`config.mk`:
```
export PLATFORM = asap7
export DESIGN_NAME = phys_reg_free_list_ckpt
export DESIGN_NICKNAME = d
export VERILOG_FILES = /design/src/rtl/phys_reg_free_list_ckpt.sv
export SDC_FILE = /design/constraint.sdc
export NUM_CORES = 1
export LEC_CHECK = 0
export ABC_AREA = 1
export BUFFER_PORTS_ARGS = -buffer_cell BUFx3_ASAP7_75t_R
export CAP_MARGIN = 20
export CORE_UTILIZATION = 60
export CORNER = TC
export CTS_BUF_LIST = BUFx4_ASAP7_75t_R
export DETAILED_ROUTE_END_ITERATION = 10
export PLACE_DENSITY = 0.88
export SLEW_MARGIN = 20
export SYNTH_ARGS = -nofsm -noshare
export SYNTH_HDL_FRONTEND = slang
export SYNTH_SLANG_ARGS = --single-unit
export TNS_END_PERCENT = 5
```
`constraint.sdc`:
```
# times in ps, capacitances in fF
create_clock -name CLK -period 570 [get_ports CLK]
set_input_delay 114 -clock CLK [delete_from_list [all_inputs] [get_ports CLK]]
set_output_delay 114 -clock CLK [all_outputs]
set_load 1 [all_outputs]
```
`src/rtl/phys_reg_free_list_ckpt.sv`:
```
// phys_reg_free_list_ckpt: circular free list of physical register tags with head-pointer checkpoints
module phys_reg_free_list_ckpt #(
  parameter int NUM_PHYS_REGS = 64,
  parameter int NUM_ARCH_REGS = 32,
  parameter int CHECKPOINT_COLUMNS = 4,
  localparam int TAG_W = $clog2(NUM_PHYS_REGS),
  localparam int DEPTH = NUM_PHYS_REGS - NUM_ARCH_REGS,
  localparam int COL_W = $clog2(CHECKPOINT_COLUMNS),
  localparam int IDX_W = $clog2(DEPTH),
  localparam int PTR_W = IDX_W + 1,
  localparam int CNT_W = $clog2(DEPTH + 1)
) (
  input  logic             CLK,
  input  logic             RST,
  input  logic             dequeue_valid,
  output logic             dequeue_ready,
  output logic [TAG_W-1:0] dequeue_tag,
  input  logic             enqueue_valid,
  input  logic [TAG_W-1:0] enqueue_tag,
  output logic             enqueue_ready,
  input  logic             save_valid,
  input  logic [COL_W-1:0] save_column,
  input  logic             restore_valid,
  input  logic [COL_W-1:0] restore_column,
  output logic [CNT_W-1:0] count,
  output logic             overflow_error
);
  logic [TAG_W-1:0] mem [DEPTH];
  logic [PTR_W-1:0] ckpt [CHECKPOINT_COLUMNS];
  logic [PTR_W-1:0] head, tail, used, head_deq;
  logic             empty, full, deq, enq, overflow;
  assign used = tail - head;
  assign empty = used == '0;
  assign full = used == PTR_W'(DEPTH);
  assign deq = dequeue_valid && !empty;
  assign enq = enqueue_valid && !full;
  // checkpoints capture the head as it will stand after this cycle's dequeue
  assign head_deq = head + PTR_W'(deq);
  assign dequeue_ready = !empty;
  assign enqueue_ready = !full;
  assign dequeue_tag = mem[head[IDX_W-1:0]];
  assign count = CNT_W'(used);
  assign overflow_error = overflow;
  always_ff @(posedge CLK) begin
    if (RST) begin
      for (int i = 0; i < DEPTH; i++) mem[i] <= TAG_W'(NUM_ARCH_REGS + i);
      for (int i = 0; i < CHECKPOINT_COLUMNS; i++) ckpt[i] <= '0;
      head <= '0;
      tail <= PTR_W'(DEPTH);
      overflow <= 1'b0;
    end else begin
      head <= restore_valid ? ckpt[restore_column] : head_deq;
      if (save_valid && !restore_valid) ckpt[save_column] <= head_deq;
      if (enq) begin
        mem[tail[IDX_W-1:0]] <= enqueue_tag;
        tail <= tail + PTR_W'(1);
      end
      if (enqueue_valid && full) overflow <= 1'b1;
    end
  end
endmodule

```
Yosys cells after proc, flatten, opt, wreduce, memory -nomap -nowiden
Memories as Yosys holds them, arrays and structs flattened. A register that Yosys moved wholly into a read port is not among the register bits.
Index checks and enable logic that the tools add are counted.

cells by class
  $add $sub $neg = 3
  $mul = 0
  divide/modulo/power cells = 0
  magnitude comparators = 0
  eq/ne operators = 1
  shift-type cells = 0
  mux-type cells = 16
  bitwise operators = 0
  reductions and logical operators = 10

operators by type and width
  cell                 count
  $mux 6               3
  $reduce_or 6->1      2
  $mux 1               10
  $mux 5               2
  $add 6x1->6          1
  $add 6x1->6 const B  1
  $eq 6x6->1 const B   1
  $logic_not 6->1      1
  $sub 6x6->6          1
  $logic_and 1x1->1    4
  $logic_not 1->1      3
  $mux 2               1

storage, ports and cells
  register bits after elaboration = 13
  bits in latches = 0
  RAM bits = 216
  bits in read-only memories = 0
  output and inout port bits = 15
  memories kept = 2

memory list
  name  words  bits a word  read ports  clocked after memory_dff  wr ports  RTL line  source
  mem   32     6            1           1                         32        28        logic [TAG_W-1:0] mem [DEPTH];
  ckpt  4      6            1           0                         4         29        logic [PTR_W-1:0] ckpt [CHECKPOINT_COLUMNS];

Logic depth before layout (Yosys ltp)
Gate-level depths: netlist of run 1.

  word-level depth = 9
  gate-level depth with buffers = 17

Least setup slack after synthesis of run 1
No wires, ideal clock.

  kind = reg2reg
  start point = register head[1]
  end point = memory mem[0][5] (netlist name)
  setup time = 20.9 ps
  arrival time = 485.4 ps
  required time = 549.1 ps
  setup slack = 63.6 ps
  stages on the path, launching flop included = 18
  buffers on the path = 4
  period minus slack after synthesis = 506.4 ps
  cells stage by stage = DFFHQNx1 BUFx3 INVx2 BUFx2 BUFx2 FAx1 NOR2x1 INVx1 NOR2x1 OAI21x1 NOR2x2 NAND2x2 NAND2x2 NOR2x2 BUFx12f NAND3x2 NOR2x1 AOI21x1

RTL lines
  what                      RTL line  source
  start: declaration        30        logic [PTR_W-1:0] head, tail, used, head_deq;
  start signal: assignment  52        head <= restore_valid ? ckpt[restore_column] : head_deq;
  end: declaration          28

==> reports/qor.yml, run 1 <==
status: "complete, no violations"
rows: 63
dr_wl_m3_um: 1850
final_cells: 1408
synth_commonest_cells: "229 x DFFHQNx1, 176 x AO21x1, 151 x NOR2x1"
power_frac_seq_pct: 46.6
crit_type: "flip-flop to primary output"
slew_headroom_pct: 26.26
initial_core_util_pct: 60.68
setup_ws_ps: 16.36
tns_ps: 0
min_period_ps: 553.6
min-delay-start: "restore_valid"
n_fill_cell: 1403
routed_wl_um: 3650
postRouteAntennaNets: 0
synth_area_per_cell_um2: 0.1406
drv_cap: 0
synth_area_um2: 176.7
grt_pass1_vias: 10889
cts_made_buffers: 41
setup.worst_path.start_class: "flip-flop"
internal-power_uw: 747.4
root_buffer: "BUFx4"
hpwlAfterDp_um: 2434
power_frac_clock_pct: 34.9
die_w_um: 19.16
worstMarginPinSlew_ps: 236.0
grt_overflow: 0
synth.most_common_cell: "DFFHQNx1"
core_area_um2: 291.2
post_drt_wl_per_cell_um: 2.592
regToRegSetupSlack_ps: 27
numPortBuffers: 30
wl_m4_um: 469
required_ps: 456
clockBufferDepth: 3
vias: 11520
total_power_uw: 1043
yosysWarnings: 1
leakage_uw: 0.1548
dp_cells: 1343
synth-seq-cells: 229
num_io_pins: 31
synth_top_cell_by_area: "DFFHQNx1"
fin_nets: 1277
grt_pass1_wl_um: 5682
hold_violations: 0
swShare_pct: 28.32
yosys-top-cells-area: "DFFHQNx1 38%, AO21x1 8.7%, AOI21x1 8.2%, OAI22x1 7.6%, NOR2x1 7.5%"
hold_slack_ps: 50.01
ff_latch_area_um2: 66.81
cts_tree: "built"
grt_max_degree: 101
syn_nets: 1274
async_flop_share_pct: 0
whs_endpoint: "head[1]$_SDFF_PP0_"
synthDistinctLibCells: 37
syn_inst: 1257
die_h_um: 19.16
antenna_cells: 0
holdBufCountCts: 0
insertion_delay_ps: 94
grt_usage_pct: 12.15
crit_fanout: 99
setup_viol: 0
min_path_cells: 2
via_per_inst: 8.182
p_sw_uw: 295.3
reg2reg_to: "mem[12][5]$_SDFFCE_PN1P_"
ir_drop_v: 0.001655
pre_cts_ws_ps: 31.23
clk_pin_slew_ps: 18
maxUsedRoutingLayer: "M5"
area_delta_synth_final_pct: 4.093
hold_path.class: "primary input to flip-flop"
cts_sinks: 229
finalWeightedCongestion: 0.5731
fin_crit_sh_pct: 97.13
power_per_cell_area_mw_per_mm2: 5670
end_kind: "primary output"
rsz0062_at_grt: "no"
ys_seq_area_share_pct: 37.79
slew_viol_final: 0
cp.arrival_ps: 440
clock_skew_ps: 5.911
htree_levels: 2
drcViolationCount: 0
layout-drive-gt1-share_pct: 23.71
synth_top_area_share_pct: 37.79
ys.flop_type: "DFFHQNx1"
pwr-share-comb_pct: 18.5
m2_length_um: 1256
worst_r2r_startpoint: "head[0]$_SDFF_PP0_"
r2r_cells: 16
drtIter0Drc: 274
dr.pass1.iters: 4
multi_input_area_um2: 98.17
dieArea_um2: 367.1
max_freq_ghz: 1.806
## area by class of cell
| type | count | share of cell area, % |
|---|---|---|
| clock buffers | 62 | 3.440 |
| clock inverters | 3 | 0.09512 |
| inverters | 90 | 2.212 |
| multi-input cells | 847 | 53.37 |
| flip-flops and latches | 229 | 36.32 |
| well taps | 126 | 1.998 |
| repair buffers | 51 | 2.560 |
## flip-flops by register name (all words and copies together) (netlist names)
register        cells
mem               192
ckpt               24
head                6
tail                6
overflow_error      1
## layer usage
layer	vias to the layer above	GRT usage, %
M3	758	25.69
M6	0	0
M4	82	2.689
M1	4339	-
M5	0	1.994
M7	-	0
M2	6341	28.39
## through the flow
step                      utilization (%)  area (µm²)
after global placement              60.91       177.4
after CTS                           63.14       183.9
final                               63.17       183.9
after detailed placement            60.91       177.4
after floorplan                         -       176.7
after global routing                63.17       183.9
## critical path, stage by stage (launching register included)
cell and delay, ps:
DFFHQNx2 64, BUFx6f 59, AO21x1 39, AO21x1 17
AND3x1 28, AOI211x1 15, OA21x2 28, AO221x1 34
BUFx3 21
## power groups by stage
stage	Combinational, µW	Clock (µW)	Sequential (µW)
global placement	190	0	502
CTS	192	362	486
global route	200	380	485
finish	193	364	486
detailed placement	191	0	503
floorplan	165	0	501
## kinds of logic (layout without fill, tap and decap cells)
| kind of cell | Yosys count | count (layout) | share of synthesized area (%) |
|---|---|---|---|
| AOI/OAI and AO/OA | 532 | 532 | 35.41 |
| and+or+nand+nor | 298 | 298 | 18.58 |
| DFF | 229 | 229 | 37.79 |
| buffers and inverters | 181 | 206 | 6.651 |
| xor gates and xnor gates | 15 | 15 | 1.378 |
| adders and majority gates | 2 | 2 | 0.1898 |
## how the worst max path moves through the flow
| stage | start | endpoint |
|---|---|---|
| detailed placement | head[0]$_SDFF_PP0_ | mem[4][5]$_SDFFCE_PN1P_ |
| global placement | head[0]$_SDFF_PP0_ | mem[6][5]$_SDFFCE_PN1P_ |
| global route | head[0]$_SDFF_PP0_ | dequeue_tag[5] |
| CTS | head[1]$_SDFF_PP0_ | dequeue_tag[2] |
| finish | head[0]$_SDFF_PP0_ | dequeue_tag[5] |
| floorplan | head[1]$_SDFF_PP0_ | mem[0][5]$_SDFFCE_PN1P_ |
## repair_timing
action                     in CTS  in global routing
setup endpoints to repair       0                  4
setup buffers                   0                  0
gates resized for setup         0                  3
## layout by cell type (no fill, tap or decap), drive strengths merged
cell type,Yosys,final
AND3,31,31
OAI22,92,92
XOR2,10,10
NOR3,2,2
NOR2,155,155
AOI22,1,1
NAND3,32,32
INV,90,93
AND2,22,22
AO32,1,1
AO31,32,32
FA,1,1
OAI21,22,22
AO221,1,1
OA211,2,2
OA21,74,74
NAND2,34,34
DFFHQN,229,229
AO21,176,176
MAJ,1,1
OR3,22,22
AOI211,3,3
AO22,3,3
OA22,1,1
XNOR2,5,5
BUF,91,113
AOI21,124,124
Note: power is estimated with default switching activity, not from simulation.
==> run 2: changes to the inputs <==
--- a/config.mk
+++ b/config.mk
@@ -13,6 +13,7 @@
 export CTS_BUF_LIST = BUFx4_ASAP7_75t_R
 export DETAILED_ROUTE_END_ITERATION = 10
 export PLACE_DENSITY = 0.88
+export REMOVE_ABC_BUFFERS = 1
 export SLEW_MARGIN = 20
 export SYNTH_ARGS = -nofsm -noshare
 export SYNTH_HDL_FRONTEND = slang
==> run 2 against run 1 <==
Effect of this change: total power grew 0.22%; critical endpoint is now dequeue_tag[2]; via count grew 0.63%; critical path type unchanged; utilization is 0.080 points higher; clock power is essentially flat; wire length down 1.0%.
==> reports/qor.yml, run 2 (synthesis results as in run 1) <==
status: "complete, no violations"
regMostFlops: "mem"
drcViolationCount: 0
htree_levels: 2
worst_r2r_startpoint: "head[2]$_SDFF_PP0_"
rsz0062_at_grt: "no"
dp_cells: 1341
cts_tree: "built"
min-delay-start: "restore_valid"
end_kind: "primary output"
initial_core_util_pct: 60.68
hpwlAfterDp_um: 2374
root_buffer: "BUFx4"
worstMarginPinSlew_ps: 227.5
required_ps: 456
setup_viol: 0
crit_fanout: 100
setup.worst_path.start_class: "flip-flop"
antenna_cells: 0
wl_m4_um: 479
area_delta_synth_final_pct: 4.225
reg_top3: "mem (192), ckpt (24)"
finalWeightedCongestion: 0.5602
core_area_um2: 291.2
final_cells: 1412
dr.pass1.iters: 4
post_drt_wl_per_cell_um: 2.559
cts_sinks: 229
post-cts-setup-buffer-count: 0
final_common_cell: "DFFHQNx1"
internal-power_uw: 741.3
dieArea_um2: 367.1
die_h_um: 19.16
grt_pass1_vias: 10675
clockBufferDepth: 3
swShare_pct: 29.06
crit_type: "flip-flop to primary output"
rows: 63
p_sw_uw: 303.7
hold_path.class: "primary input to flip-flop"
largest_reg_flops: 192
min_period_ps: 551.6
drtIter0Drc: 249
grt_pass1_wl_um: 5662
num_io_pins: 31
fin_crit_sh_pct: 96.77
cts_made_buffers: 40
pre_cts_ws_ps: 40.58
grt_overflow: 0
pwr-share-comb_pct: 18.5
fin_nets: 1276
power_frac_clock_pct: 35.1
max_freq_ghz: 1.813
cp.arrival_ps: 438
drv_cap: 0
clock_skew_ps: 8.030
slew_headroom_pct: 28.91
holdBufCountCts: 0
grt_max_degree: 101
m2_length_um: 1293
final_cell_mix: "227 x DFFHQNx1, 176 x AO21x1, 151 x NOR2x1, 124 x AOI21x1, 92 x OAI22x1"
routed_wl_um: 3613
insertion_delay_ps: 96
postRouteAntennaNets: 0
grt_usage_pct: 12.05
power_per_cell_area_mw_per_mm2: 5675
tns_ps: 0
clk_pin_slew_ps: 20
numPortBuffers: 30
setup_ws_ps: 18.40
ir_drop_v: 0.001734
die_w_um: 19.16
hold_violations: 0
vias: 11592
slew_viol_final: 0
layout-drive-gt1-share_pct: 23.95
power_frac_seq_pct: 46.4
dr_wl_m3_um: 1765
leakage_uw: 0.1552
crit_start: "head[0]$_SDFF_PP0_"
via_per_inst: 8.210
## run 2: changes by cell type in the layout (fill, tap and decap cells not counted), sizes merged
cell	delta
BUF	-3
INV	+7
## run 2: layout make-up
cell class | count | area, µm²
clock buffers | 59 | 6.022
clock inverters | 10 | 0.6269
fillers | 1360 | 107.0
inverters | 90 | 4.082
multi-input cells | 847 | 98.17
flip-flops and latches | 229 | 66.81
well taps | 126 | 3.674
repair buffers | 51 | 4.782
## run 2: metal layers
layer,vias up,track usage [%]
M1,4353,-
M2,6349,28.61
M3,805,24.55
M4,83,3.203
M5,2,2.129
M6,0,0.06867
M7,-,0.01547
## run 2: final timing paths
check	end	cells past startpoint	slack (ps)
worst min-delay path	head[1]$_SDFF_PP0_	2	45
worst max-delay path	dequeue_tag[2]	9	18
worst min register to register	mem[9][1]$_SDFFCE_PN0P_	1	50
worst max register to register	mem[18][5]$_SDFFCE_PN1P_	13	36
## run 2: stage by stage
step	cell area (µm²)	utilization, %	hold slack [ps]	power (µW)
finish	184.2	63.25	45.40	1045
floorplan	169.0	-	48.67	646.6
global placement	177.1	60.83	49.87	692.6
detailed placement	177.1	60.83	50.63	693.4
global route	184.2	63.25	38.97	1067
CTS	183.8	63.11	42.07	1042
## run 2: power groups by stage
| stage | logic, µW | registers [µW] | clock network, µW |
|---|---|---|---|
| 2_1_floorplan | 136 | 511 | 0 |
| 3_5_place_dp | 191 | 503 | 0 |
| 3_3_place_gp | 190 | 503 | 0 |
| 5_1_grt | 200 | 485 | 382 |
| 6_report | 193 | 485 | 367 |
| 4_1_cts | 191 | 485 | 366 |
## run 2: repair_timing
item                       in CTS  in global routing
setup endpoints to repair       0                  5
hold endpoints to repair        0                  0
gates resized for setup         0                  5
## run 2: worst max-delay path: stages, from the launching register on
cell and delay, ps:
DFFHQNx2 68, INVx3 14, BUFx10 39, OA21x2 43, OA21x2 24, OAI21x1 9, OA211x2 41, OA21x2 26
AO21x1 26, BUFx3 20
==> run 3: changes to the inputs <==
--- a/config.mk
+++ b/config.mk
@@ -8,6 +8,7 @@
 export ABC_AREA = 1
 export BUFFER_PORTS_ARGS = -buffer_cell BUFx3_ASAP7_75t_R
 export CAP_MARGIN = 20
+export CORE_MARGIN = 1.5
 export CORE_UTILIZATION = 60
 export CORNER = TC
 export CTS_BUF_LIST = BUFx4_ASAP7_75t_R
==> run 3 against run 2 <==
Effect of this change: sequential power about the same; count of clock-buffer cells in the layout up 3; flip-flop and latch count is the same; fmax fell by 2.9%; clock power up 1%; cell count decreased by 0.14%; critical path type unchanged; critical endpoint unchanged; largest power group unchanged.
==> reports/qor.yml, run 3 (synthesis results as in run 1) <==
die_h_um: 20.16
crit_type: "flip-flop to primary output"
insertion_delay_ps: 95
regMostFlops: "mem"
final_common_cell: "DFFHQNx1"
clockBufferDepth: 3
leakage_uw: 0.1548
die_w_um: 20.16
dp_cells: 1340
htree_levels: 2
antenna_cells: 0
holdBufCountCts: 0
grt_pass1_wl_um: 5706
num_io_pins: 31
largest_reg_flops: 192
m2_length_um: 1283
rows: 63
post_drt_wl_per_cell_um: 2.589
required_ps: 456
place_area_um2: 177.1
setup_ws_ps: 1.699
hold_slack_ps: 46.25
final_cells: 1410
area_delta_synth_final_pct: 4.142
cts_tree: "built"
grt_overflow: 0
min_period_ps: 568.3
hold_violations: 0
setup.worst_path.start_class: "flip-flop"
power_frac_clock_pct: 35.3
pre_cts_ws_ps: 45.72
power_per_cell_area_mw_per_mm2: 5704
cp.arrival_ps: 454
drv_cap: 0
cts_sinks: 229
fin_area_um2: 184.0
power_frac_seq_pct: 46.3
hpwlAfterDp_um: 2411
via_per_inst: 8.206
slew_headroom_pct: 28.80
post-cts-setup-buffer-count: 0
setup_viol: 0
numPortBuffers: 30
root_buffer: "BUFx4"
hold_path.class: "primary input to flip-flop"
layout-drive-gt1-share_pct: 23.83
tns_ps: 0
finalWeightedCongestion: 0.5735
dr.pass1.iters: 4
wl_m4_um: 497
min_path_cells: 2
vias: 11571
p_sw_uw: 300.0
grt_max_degree: 101
grt_pass1_vias: 10722
drcViolationCount: 0
cts_made_buffers: 41
swShare_pct: 28.58
final_cell_mix: "227 x DFFHQNx1, 176 x AO21x1, 151 x NOR2x1, 124 x AOI21x1, 92 x OAI22x1"
clk_pin_slew_ps: 19
crit_fanout: 100
drtIter0Drc: 191
reg_top3: "mem (192), ckpt (24)"
internal-power_uw: 749.4
clock_skew_ps: 6.612
fin_nets: 1274
grt_usage_pct: 10.77
slew_viol_final: 0
ir_drop_v: 0.001538
core_area_um2: 291.2
dr_wl_m3_um: 1788
fin_crit_sh_pct: 99.70
routed_wl_um: 3651
dieArea_um2: 406.4
end_kind: "primary output"
status: "complete, no violations"
postRouteAntennaNets: 0
r2r_cells: 16
rsz0062_at_grt: "no"
worstMarginPinSlew_ps: 227.9
initial_core_util_pct: 60.68
max_freq_ghz: 1.760
pwr-share-comb_pct: 18.4
==> run 3: changes by cell type in the layout (fill, tap and decap cells not counted), sizes merged <==
cell,previous run,this run
INV,100,98
==> run 3: routing by layer <==
layer	part of all wire, %	vias up	track usage (%)
M1	-	4342	-
M2	35	6324	25.89
M3	49	818	21.92
M4	14	87	2.451
M5	2.2	0	2.035
M6	0	0	0
M7	0	-	0
==> run 3: worst max-delay path: stages, from the launching register on <==
cell	delay [ps]
DFFHQNx2	68
INVx3	14
BUFx10	38
OA21x2	49
OA21x2	24
OAI21x1	9
OA211x2	39
AO21x1	24
AO21x1	23
BUFx3	19
==> run 3: power by group through the flow <==
stage | registers (µW) | logic, µW | clock network [µW]
after floorplan | 511 | 136 | 0
after global placement | 503 | 190 | 0
after detailed placement | 503 | 191 | 0
after CTS | 486 | 192 | 370
after global routing | 486 | 199 | 388
final | 486 | 193 | 371
==> run 3: final timing paths <==
path                       startpoint  slack (ps)                       end
max                head[0]$_SDFF_PP0_           2            dequeue_tag[2]
min reg2reg  mem[23][3]$_SDFFCE_PN0P_          51  mem[23][3]$_SDFFCE_PN0P_
max reg2reg        head[0]$_SDFF_PP0_          39  mem[18][5]$_SDFFCE_PN1P_
min                     restore_valid          46        head[1]$_SDFF_PP0_
==> run 3: area by class of cell <==
class	count	area, µm²
clock buffers	62	6.328
multi-input cells	847	98.17
fillers	1349	107.2
well taps	126	3.674
clock inverters	8	0.5103
flip-flops and latches	229	66.81
repair buffers	48	4.461
inverters	90	4.068
==> run 3: what timing repair did <==
action                                 CTS  global route
setup endpoints to repair                0             2
endpoints found under the hold margin    0             0
gates resized for setup                  0             4
==> run 3: metrics by stage <==
stage               util [%]  power (µW)
floorplan                  -       646.6
global placement       60.82       692.9
detailed placement     60.82       694.1
CTS                    63.17        1048
global route           63.20        1073
finish                 63.20        1050
